## src/rtl/syzygy_adc_frame_align.sv

```systemverilog
// Frame-alignment controller: per-lane bitslip search until the frame word matches,
// with lock/loss hysteresis, bounded retries (FAIL) and a software realign request.
//
//   state     | meaning
//   ----------+--------------------------------------------------------------
//   S_SEARCH  | compare frame word; slip on miss, fail when slip budget spent
//   S_WAIT    | SLIP_WAIT idle cycles after a bitslip, frame word ignored
//   S_CONFIRM | counting consecutive matches toward LOCK_COUNT
//   S_LOCKED  | aligned, data_valid high; counting consecutive misses
//   S_FAIL    | slip budget exhausted, error high; held until realign
module syzygy_adc_frame_align #(
    parameter int                NUM_LANES     = 1,
    parameter int                WIDTH         = 8,
    parameter logic [WIDTH-1:0]  FRAME_PATTERN = 8'b11110000,
    parameter int                SLIP_WAIT     = 3,
    parameter int                LOCK_COUNT    = 16,
    parameter int                LOSS_COUNT    = 4,
    parameter int                MAX_SLIPS     = 2 * WIDTH,
    localparam int               CW            = $clog2(MAX_SLIPS + 1)
) (
    input  logic                      slow_clk,
    input  logic                      reset_n,
    input  logic [NUM_LANES*WIDTH-1:0] frame_data,
    input  logic                      realign,
    output logic [NUM_LANES-1:0]      bitslip,
    output logic [NUM_LANES-1:0]      data_valid,
    output logic                      all_locked,
    output logic [NUM_LANES-1:0]      error,
    output logic [NUM_LANES*CW-1:0]   slip_count
);

    localparam int WCW = $clog2(SLIP_WAIT + 1);
    localparam int MCW = $clog2(LOCK_COUNT + 1);
    localparam int LCW = $clog2(LOSS_COUNT + 1);

    typedef enum logic [2:0] {
        S_SEARCH,
        S_WAIT,
        S_CONFIRM,
        S_LOCKED,
        S_FAIL
    } state_t;

    for (genvar i = 0; i < NUM_LANES; i++) begin : g_lane
        state_t         state;
        logic [WCW-1:0] wait_cnt;
        logic [MCW-1:0] match_cnt;
        logic [LCW-1:0] miss_cnt;
        logic [CW-1:0]  slips;
        logic           slip_q;
        logic           valid_q;
        logic           error_q;
        logic           match;

        assign match = (frame_data[i*WIDTH +: WIDTH] == FRAME_PATTERN);

        always_ff @(posedge slow_clk or negedge reset_n) begin
            if (!reset_n) begin
                state     <= S_SEARCH;
                wait_cnt  <= '0;
                match_cnt <= '0;
                miss_cnt  <= '0;
                slips     <= '0;
                slip_q    <= 1'b0;
                valid_q   <= 1'b0;
                error_q   <= 1'b0;
            end else begin
                slip_q <= 1'b0;
                if (realign) begin
                    state     <= S_SEARCH;
                    wait_cnt  <= '0;
                    match_cnt <= '0;
                    miss_cnt  <= '0;
                    slips     <= '0;
                    valid_q   <= 1'b0;
                    error_q   <= 1'b0;
                end else begin
                    case (state)
                        S_SEARCH: begin
                            if (match) begin
                                if (LOCK_COUNT == 1) begin
                                    state    <= S_LOCKED;
                                    valid_q  <= 1'b1;
                                    miss_cnt <= '0;
                                end else begin
                                    state     <= S_CONFIRM;
                                    match_cnt <= MCW'(1);
                                end
                            end else if (slips >= CW'(MAX_SLIPS)) begin
                                state   <= S_FAIL;
                                error_q <= 1'b1;
                            end else begin
                                slip_q   <= 1'b1;
                                slips    <= slips + 1'b1;
                                wait_cnt <= WCW'(SLIP_WAIT);
                                state    <= S_WAIT;
                            end
                        end
                        S_WAIT: begin
                            // down-counter: terminal count 1 means this is the last idle cycle
                            if (wait_cnt <= WCW'(1)) begin
                                wait_cnt <= '0;
                                state    <= S_SEARCH;
                            end else begin
                                wait_cnt <= wait_cnt - 1'b1;
                            end
                        end
                        S_CONFIRM: begin
                            if (match) begin
                                match_cnt <= match_cnt + 1'b1;
                                if (match_cnt + 1'b1 == MCW'(LOCK_COUNT)) begin
                                    state    <= S_LOCKED;
                                    valid_q  <= 1'b1;
                                    miss_cnt <= '0;
                                end
                            end else begin
                                match_cnt <= '0;
                                state     <= S_SEARCH;
                            end
                        end
                        S_LOCKED: begin
                            if (match) begin
                                miss_cnt <= '0;
                            end else if (miss_cnt + 1'b1 == LCW'(LOSS_COUNT)) begin
                                state     <= S_SEARCH;
                                valid_q   <= 1'b0;
                                slips     <= '0;
                                match_cnt <= '0;
                                miss_cnt  <= '0;
                            end else begin
                                miss_cnt <= miss_cnt + 1'b1;
                            end
                        end
                        S_FAIL: begin
                            state <= S_FAIL;
                        end
                        default: begin
                            state <= S_SEARCH;
                        end
                    endcase
                end
            end
        end

        assign bitslip[i]                = slip_q;
        assign data_valid[i]             = valid_q;
        assign error[i]                  = error_q;
        assign slip_count[i*CW +: CW]    = slips;
    end

    assign all_locked = &data_valid;

endmodule

```

## config.mk

```make
export PLATFORM = asap7
export DESIGN_NAME = syzygy_adc_frame_align
export DESIGN_NICKNAME = d
export VERILOG_FILES = /design/src/rtl/syzygy_adc_frame_align.sv
export SDC_FILE = /design/constraint.sdc
export NUM_CORES = 1
export LEC_CHECK = 0
export ABC_CLOCK_PERIOD_IN_PS = 210
export BUFFER_PORTS_ARGS = -buffer_cell BUFx2_ASAP7_75t_R
export CAP_MARGIN = 20
export CORE_MARGIN = 2.5
export CORE_UTILIZATION = 38
export CORNER = BC
export CTS_CLUSTER_DIAMETER = 15
export DETAILED_ROUTE_END_ITERATION = 7
export GPL_TIMING_DRIVEN = 0
export PLACE_DENSITY_LB_ADDON = 0.3
export SLEW_MARGIN = 30
export SYNTH_ARGS = -nofsm -noshare
export SYNTH_HDL_FRONTEND = slang
export SYNTH_SLANG_ARGS = --single-unit
```

## constraint.sdc

```tcl
# times in ps, capacitances in fF
create_clock -name slow_clk -period 210 [get_ports slow_clk]
set_clock_uncertainty 15 [all_clocks]
set_input_delay 21 -clock slow_clk [delete_from_list [all_inputs] [get_ports slow_clk]]
set_output_delay 21 -clock slow_clk [all_outputs]
set_load 0.5 [all_outputs]
```

==> results.yml, run 1 <==
global_route:
  grt_max_degree: 22
  grt_pass1_vias: 1414
  grt_pass1_wl_um: 643
  grt_overflow: 0
  track_usage_pct: 3.342
run:
  cap_violations: 0
layout:
  drive_gt1_share_pct: 33.51
  seq_area_um2: 7.961
  multi_input_area_um2: 9.142
  area_delta_synth_final_pct: 23.67
  final_util_pct: 49.58
  postLayoutCellArea_um2: 23.31
  num_antenna_cells: 0
  fill_cells: 251
  nNetsFinal: 203
placement:
  hpwl_um: 314
  placed_cell_area_um2: 22.50
  dpl_worst_slack_ps: 10.35
  gp_congestion: 0.5174
  place.port_buffers: 18
routing:
  viasPerCell: 5.992
  initialDrtViolationCount: 39
  ant_nets: 0
  drc: 0
  drt_first_pass_iters: 3
  via_count: 1444
  wl_um: 396
  wire_per_inst_um: 1.643
synth:
  yosys.cell_types.count: 27
  syn_area_um2: 18.85
  synth.largest_area_cell: "DFFASRHQNx1"
  synth_compound_gate_area_share_pct: 21.19
  synth_fa_ha_area_share_pct: 0
  synth_comb_area_leader: "simple AND/OR/NAND/NOR gates"
  synthCells: 144
  synthFlopType: "DFFASRHQNx1"
  syn_area_per_cell_um2: 0.1309
  synthSimpleGateAreaFrac_pct: 27.30
  synth_xor_area_share_pct: 0
  synth-seq-cells: 21
  synth_top_area_share_pct: 42.23
  ys_seq_area_share_pct: 42.23
  yosys-top-cells-area: "DFFASRHQNx1 (42%), AND3x1 (6.0%), OR3x1 (6.0%)"
  ys_warn_count: 1
  synth-async-reset-ratio_pct: 100.0
power_and_ir_drop:
  p_per_area_nw_per_um2: 11450
  vdd_ir_drop_max_uv: 2622
  p_leak_nw: 12.11
sta:
  finalSetupViolations: 0
  holdWs_ps: 4.041
  fin_crit_ps: 204.3
  rsz0062_at_grt: "no"
  tightestPinTransition_ps: 68.05
  finalWorstSetupSlack_ps: 5.730
  slew_viol_final: 0
  finalHoldViolCount: 0
  fin_crit_sh_pct: 97.27
  max_freq_mhz: 4895
  slew_headroom_pct: 78.74
  final.setup.tns_ps: 0
floorplanning:
  coreArea_um2: 47.02
  die_area_um2: 145.0
  die_h_um: 12.04
  pin_count: 20
  die_w_um: 12.04
  initial_utilization_pct: 40.09
  rows: 25
clock_tree:
  cts_buffers: 3
  cts_tree: "done"
  numClockSinks: 21
  clk_latency_ps: 36
  clockRootBuffer: "BUFx2"
  hold_buffers: 5
  postCtsSetupBuffers: 0
  clk_pin_slew_ps: 28
  cts_max_path_buffers: 2
  cts_htree_levels: 1
  ctsResizeCount: 0
setup_path:
  critPathLaunchType: "flip-flop"
  crit_required_ps: 219
  cp_max_fo: 10
  arrival_ps: 213
  cp-end-kind: "flip-flop"
  critPathKind: "flip-flop to flip-flop"
min_path:
  hp-class: "input port to flip-flop"
outcome:
  status: "finished clean"
==> worst max-delay path, cell delays in order, from the launching register on <==
cell	delay [ps]
DFFASRHQNx1	43
BUFx3	21
NOR2x1	15
AND3x1	24
OA21x2	23
BUFx6f	18
OA211x2	20
AO21x2	12
==> sequential cells by signal (all words and copies together) (netlist names) <==
name and flops:
slip_count 5, g_lane.wait_cnt 2, all_locked 1, error 1, g_lane.match_cnt 5, g_lane.state 3
g_lane.miss_cnt 3, bitslip 1
==> cell usage after synthesis, types with 3 or more instances <==
master	instances
AND2x2	6
AND3x1	13
AND4x1	3
AO21x1	8
AOI21x1	5
BUFx3	3
DFFASRHQNx1	21
INVx1	23
NAND2x1	4
NOR2x1	4
OA211x2	6
OA21x2	11
OAI21x1	3
OR2x2	3
OR3x1	13
OR4x1	4
==> routing by layer <==
layer,track usage (%),up-vias,wire [um]
M6,0,0,0
M2,6.381,771,133
M7,0,-,0
M5,2.454,0,34
M3,6.836,84,199
M1,-,569,-
M4,0.5676,20,28
==> final timing paths <==
| check | to | from | slack (ps) | depth (start not counted) |
|---|---|---|---|---|
| worst min-delay path | error | realign | 4 | 4 |
| min in group asynchronous | g_lane[0].wait_cnt[1] | reset_n | 9 | 4 |
| worst max-delay path | g_lane[0].match_cnt[0] | g_lane[0].state[0] | 6 | 7 |
| worst max register to register | g_lane[0].match_cnt[0] | g_lane[0].state[0] | 6 | 7 |
| worst min register to register | error | error | 26 | 1 |
| max in group asynchronous | slip_count[0] | reset_n | 154 | 4 |
==> metrics by stage <==
stage	cells	total power, W
global placement	232	0.0001664
CTS	241	0.0002690
floorplan	164	0.0001527
finish	241	0.0002670
global route	241	0.0002766
detailed placement	232	0.0001677
==> layout by cell type (no fill, tap or decap) <==
| cell | count |
|---|---|
| BUFx2 | 28 |
| INVx1 | 23 |
| DFFASRHQNx1 | 21 |
| TIEHIx1 | 21 |
| OR3x1 | 13 |
| AND3x1 | 13 |
| OA21x2 | 11 |
| AO21x1 | 8 |
| AND2x2 | 6 |
| OA211x2 | 6 |
| AOI21x1 | 5 |
| OR4x1 | 4 |
| NAND2x1 | 4 |
| NOR2x1 | 4 |
| BUFx3 | 3 |
| AND4x1 | 3 |
| OAI21x1 | 3 |
| OR2x2 | 3 |
| BUFx6f | 2 |
| AO21x2 | 2 |
| NOR3x1 | 1 |
| NAND3x1 | 1 |
| OR4x2 | 1 |
| AND5x1 | 1 |
| OA31x2 | 1 |
| AO32x1 | 1 |
| OR5x1 | 1 |
| BUFx12 | 1 |
==> final cells by class <==
class | count | area share (%)
buffer | 7 | 3.002
tie | 21 | 3.940
inverter | 23 | 4.315
timing repair buffer | 23 | 7.192
tap | 50 | 6.254
clock buffer | 4 | 1.939
multi-input combinational | 92 | 39.21
sequential | 21 | 34.15
==> report_power, final <==
| group | leakage (nW) | total (W) | switching (W) | internal, W |
|---|---|---|---|---|
| sequential | 2.18 | 0.000106 | 0.00000607 | 0.0000996 |
| clock | 0.359 | 0.000100 | 0.0000486 | 0.0000518 |
| combinational | 9.57 | 0.0000609 | 0.0000314 | 0.0000295 |
| total | 12.1 | 0.000267 | 0.0000861 | 0.000181 |
==> cells by family (layout without fill, tap and decap cells) <==
kind of cell	after synthesis	count (layout)
AND/OR/NAND/NOR	55	55
other	1	21
AO/OA/AOI/OAI	37	37
flip-flops	21	21
buffers and inverters	30	57
(Power assumes the default switching activity.)
==> run 2: changes to the inputs <==
ABC_AREA = 1   (was not set)
==> run 2 against run 1 <==
Compared with the run above:
- global-route usage down 0.22 points
- synthesized cell count grew 19%
- combinational power rose to 3.4 times the previous value
- critical path type unchanged
- critical endpoint is now slip_count[4]
- largest cell class unchanged
- largest power group is now combinational logic
==> results.yml, run 2 <==
routing:
  wl_m3_um: 176
  wl_m2_um: 180
  wl_um: 399
  ant_nets: 0
  viasPerCell: 5.464
  drc: 0
  dr_wl_m4_um: 33
  via_count: 1497
  drt_first_pass_iters: 3
  wire_per_inst_um: 1.456
  initialDrtViolationCount: 29
global_route:
  grt_pass1_wl_um: 672
  grt_overflow: 0
  grt_pass1_vias: 1426
  track_usage_pct: 3.126
  grt_max_degree: 22
synth:
  synth-async-reset-ratio_pct: 100.0
  synth_top_area_share_pct: 35.04
  synth-seq-cells: 21
  yosysMostFrequentCell: "INVx1"
  syn_area_um2: 22.72
  synthFlopType: "DFFASRHQNx1"
  yosys-top-cells-area: "DFFASRHQNx1 (35%), OAI21x1 (9.2%), AOI21x1 (8.7%)"
  ys_seq_area_share_pct: 35.04
  yosys.cell_types.count: 29
  synth.largest_area_cell: "DFFASRHQNx1"
  synthCells: 172
  ys_warn_count: 1
  syn_area_per_cell_um2: 0.1321
  ys_top_cells_by_count: "INVx1 (25), DFFASRHQNx1 (21), NAND2x1 (21), NOR2x1 (18), OAI21x1 (18)"
floorplanning:
  die_w_um: 12.73
  rows: 27
  coreArea_um2: 55.90
  die_h_um: 12.73
  pin_count: 20
  die_area_um2: 162.1
  initial_utilization_pct: 40.64
placement:
  gp_congestion: 0.5271
  hpwl_um: 322.7
  place.port_buffers: 18
  place_inst: 264
setup_path:
  critPathBufInv: 2
  critPathCapture: "slip_count[4]"
  crit_required_ps: 217
  arrival_ps: 211
  crit_cells: 7
  crit_family: "simple AND/OR/NAND/NOR gates"
  critPathKind: "flip-flop to flip-flop"
  startpoint: "g_lane[0].state[2]"
  r2r_slack_ps: 6
  slowest_stage: "DFFASRHQNx1"
  path_cells: "INVx1 > NOR2x1 > AND3x2 > INVx2 > OAI21x1 > NOR2x1 > OAI21x1"
  cp_max_fo: 4
  regToRegEndpoint: "slip_count[4]"
  r2r-start: "g_lane[0].state[2]"
  cp-end-kind: "flip-flop"
  critPathLaunchType: "flip-flop"
  cpPeakStageDelay_ps: 59
  reg2reg_depth: 7
sta:
  fin_crit_ps: 204.2
  slew_viol_final: 0
  slew_headroom_pct: 78.23
  fin_crit_sh_pct: 97.25
  final.setup.tns_ps: 0
  tightestPinTransition_ps: 69.66
  finalHoldViolCount: 0
  finalSetupViolations: 0
  max_freq_mhz: 4897
power_and_ir_drop:
  vdd_ir_drop_max_uv: 3141
  power_w: 0.0004349
  p_per_area_nw_per_um2: 15980
  p_leak_nw: 13.59
min_path:
  holdCritStartpoint: "frame_data[3]"
  hp-class: "input port to flip-flop"
layout:
  drive_gt1_share_pct: 28.18
  final_util_pct: 48.70
  nNetsFinal: 232
  area_delta_synth_final_pct: 19.83
  fin_cells: 274
  num_antenna_cells: 0
  layout_commonest_cell: "BUFx2"
  layout_common_cells: "BUFx2 (28), INVx1 (25), NAND2x1 (21), DFFASRHQNx1 (21), TIEHIx1 (21)"
outcome:
  status: "finished clean"
run:
  cap_violations: 0
clock_tree:
  cts_htree_levels: 1
  clk_pin_slew_ps: 28
  ctsResizeCount: 0
  clk_latency_ps: 35
  cts_max_path_buffers: 2
  cts_tree: "done"
  numClockSinks: 21
  clockRootBuffer: "BUFx2"
  cts_buffers: 3
==> run 2: cell types whose count changed in the layout (fill, tap and decap cells not counted), sizes merged, moves of 5 or more <==
cell   previous run  this run
OA211             6         0
NOR2              4        22
AND3             13         6
OR3              13         2
INV              23        28
OAI21             3        18
AO21             10         2
NAND2             4        26
AOI21             5        17
OA21             11         4
==> run 2: worst min path at each step <==
stage	endpoint	slack, ps	cells after the start
final	g_lane[0].state[1]	6	5
after global routing	g_lane[0].state[1]	5	5
after CTS	g_lane[0].state[2]	6	4
after detailed placement	g_lane[0].match_cnt[2]	18	1
after global placement	g_lane[0].match_cnt[2]	18	1
after floorplan	all_locked	-11	0
==> run 2: what timing repair did <==
item,in CTS,in global routing
hold endpoints to repair,26,0
hold buffers,5,0
setup buffers,0,1
endpoints found under the setup margin,0,2
==> run 2: metal layers <==
metal / part of all wire (%) / track usage, % / vias up
M1: - / - / 617
M2: 45 / 7.320 / 833
M3: 44 / 5.626 / 37
M4: 8.3 / 1.580 / 10
M5: 2.0 / 0.7187 / 0
M6: 0 / 0 / 0
M7: 0 / 0 / -
==> run 2: cells by family after synthesis <==
logic type / count (synthesis) / share of synthesized area [%]
simple gates: 72 / 32.54
compound gates: 41 / 20.54
buf+inv: 32 / 8.151
flops: 21 / 35.04
xor+xnor: 5 / 3.530
other cells: 1 / 0.1926
==> run 2: power by group <==
part	switching, W	leakage [nW]	internal [W]
clock	0.0000484	0.174	0.0000256
sequential	0.0000224	2.20	0.000132
combinational	0.000119	11.2	0.0000878
total	0.000190	13.6	0.000245
==> run 2: worst register-to-register path, stage by stage (launching register included) <==
cell,delay [ps]
DFFASRHQNx1,59
INVx1,16
NOR2x1,12
AND3x2,28
INVx2,9
OAI21x1,21
NOR2x1,20
OAI21x1,11
==> run 2: layout make-up <==
cell class / count / area [um2]
plain buffers: 4 / 0.5103
clock buffers: 4 / 0.2916
fillers: 343 / 28.68
inverters: 28 / 1.341
multi-input cells: 118 / 12.86
flip-flops and latches: 21 / 7.961
well taps: 54 / 1.575
tie cells: 21 / 0.9185
repair buffers: 24 / 1.764
==> run 2: metrics by stage <==
| stage | cell area [um2] | hold slack [ps] | worst slack (ps) |
|---|---|---|---|
| floorplan | 23.59 | -10.90 | 22.16 |
| global placement | 26.48 | 17.76 | 9.707 |
| detailed placement | 26.48 | 17.89 | 9.662 |
| CTS | 27.13 | 5.645 | 5.005 |
| global route | 27.22 | 4.742 | -0.4849 |
| finish | 27.22 | 6.134 | 5.776 |
==> run 3: changes to the inputs <==
CORE_UTILIZATION = 58   (was 38)
==> run 3 against run 2 <==
Compared with the run above:
- the flow now finishes with violations (hold timing)
- utilization increased by 25 points
- power increased by 7.5%
- worst setup slack improved by 3.9 ps
- critical path depth increased by 1
- flip-flop and latch count unchanged
- via count increased by 0.20%
- first-iteration DRC count decreased by 10%
- critical path type unchanged
==> results.yml, run 3 (synthesis results as in run 2) <==
outcome:
  status: "finished, violations left"
  violations: "hold timing"
run:
  cap_violations: 0
min_path:
  hp-class: "input port to async pin"
setup_path:
  startpoint: "g_lane[0].state[2]"
  arrival_ps: 210
  regToRegEndpoint: "slip_count[3]"
  r2r_slack_ps: 10
  critPathKind: "flip-flop to flip-flop"
  r2r-start: "g_lane[0].state[2]"
  critPathLaunchType: "flip-flop"
  crit_required_ps: 220
  critPathCapture: "slip_count[3]"
  cp-end-kind: "flip-flop"
  reg2reg_depth: 8
  cp_max_fo: 4
sta:
  slew_headroom_pct: 78.99
  rsz0062_at_grt: "no"
  fin_crit_ps: 200.3
  finalSetupViolations: 0
  holdWs_ps: -0.2439
  max_freq_mhz: 4991
  finalHoldViolCount: 6
  final.setup.tns_ps: 0
  slew_viol_final: 0
  finalWorstSetupSlack_ps: 9.650
  tightestPinTransition_ps: 67.24
  fin_crit_sh_pct: 95.40
floorplanning:
  die_w_um: 11.26
  die_h_um: 11.26
  initial_utilization_pct: 61.58
  rows: 22
  coreArea_um2: 36.89
  die_area_um2: 126.7
  pin_count: 20
routing:
  drt_first_pass_iters: 2
  wl_um: 402
  via_count: 1500
  wl_m3_um: 207
  wl_m2_um: 148
  viasPerCell: 5.682
  initialDrtViolationCount: 26
  dr_wl_m4_um: 40
  routed.top_layer: "M5"
  wire_per_inst_um: 1.523
  drc: 0
  ant_nets: 0
global_route:
  grt_overflow: 0
  grt_pass1_wl_um: 676
  grt_max_degree: 22
  track_usage_pct: 4.037
  grt_pass1_vias: 1485
power_and_ir_drop:
  p_sw_w: 0.0001909
  p_int_w: 0.0002767
  vdd_ir_drop_max_uv: 4718
  pwr-share-clk_pct: 21.2
  p_sw_share_pct: 40.82
  p_per_area_nw_per_um2: 17220
  p_leak_nw: 13.86
  power_frac_comb_pct: 45.9
  seq_power_share_pct: 32.9
layout:
  layout_commonest_cell: "BUFx2"
  num_antenna_cells: 0
  drive_gt1_share_pct: 28.18
  area_delta_synth_final_pct: 19.57
  layout_common_cells: "BUFx2 (26), INVx1 (25), NAND2x1 (21), DFFASRHQNx1 (21), TIEHIx1 (21)"
  nNetsFinal: 232
clock_tree:
  cts_buffers: 3
  clockRootBuffer: "BUFx2"
  clk_pin_slew_ps: 27
  cts_max_path_buffers: 2
  numClockSinks: 21
  cts_tree: "done"
  cts_htree_levels: 1
  clk_latency_ps: 35
  ctsResizeCount: 0
placement:
  hpwl_um: 330.9
  dpl_worst_slack_ps: 12.21
  place.port_buffers: 18
  gp_congestion: 0.5000
==> run 3: cell count changes in the layout (fill, tap and decap cells not counted) <==
cell    change
BUFx2       -2
BUFx12      +1
BUFx6f      +1
==> run 3: worst min-delay path by stage <==
stage | endpoint | slack (ps) | start
floorplan | all_locked | -11 | reset_n
global placement | slip_count[3] | 16 | reset_n
detailed placement | slip_count[3] | 17 | reset_n
CTS | slip_count[0] | 0.2 | reset_n
global route | slip_count[0] | 0.8 | reset_n
finish | g_lane[0].state[0] | -0.2 | reset_n
==> run 3: cell type report <==
type / count / area (um2)
Multi-Input combinational cell: 118 / 12.86
Fill cell: 194 / 9.725
Sequential cell: 21 / 7.961
Timing Repair Buffer: 24 / 1.837
Inverter: 28 / 1.341
Tap cell: 44 / 1.283
Tie cell: 21 / 0.9185
Buffer: 4 / 0.5103
Clock buffer: 4 / 0.4520
==> run 3: per-layer routing <==
metal,GRT usage (%),up-vias
M1,-,617
M2,8.312,815
M3,8.467,61
M4,1.798,7
M5,0.8858,0
M6,0,0
M7,0,-
==> run 3: power groups by stage <==
stage	clock network (W)	logic, W	registers, W
floorplan	0	0.000173	0.000155
global placement	0	0.000203	0.000157
detailed placement	0	0.000206	0.000157
CTS	0.000102	0.000209	0.000154
global route	0.000104	0.000225	0.000155
finish	0.0000992	0.000215	0.000154
==> run 3: critical path, cell delays in order (launching register included) <==
cell and delay (ps):
DFFASRHQNx1 58, INVx1 16, NOR2x1 13, AND3x2 29
INVx2 9, OAI21x1 14, BUFx6f 16, OAI21x1 7
NAND2x1 11
==> run 3: through the flow <==
step	std cells	hold WS [ps]	utilization (%)	cell area (um2)	power, W
detailed placement	254	17.35	70.99	26.19	0.0003638
CTS	262	0.2431	73.00	26.93	0.0004649
finish	264	-0.2439	73.64	27.16	0.0004676
global route	264	0.8177	73.64	27.16	0.0004844
floorplan	192	-10.90	-	23.59	0.0003287
global placement	254	16.47	70.99	26.19	0.0003595
==> run 3: repair_timing <==
action / in CTS / in global routing
endpoints found under the setup margin: 0 / 2
hold endpoints to repair: 26 / 0
setup buffers: 0 / 2
hold buffers: 4 / 0
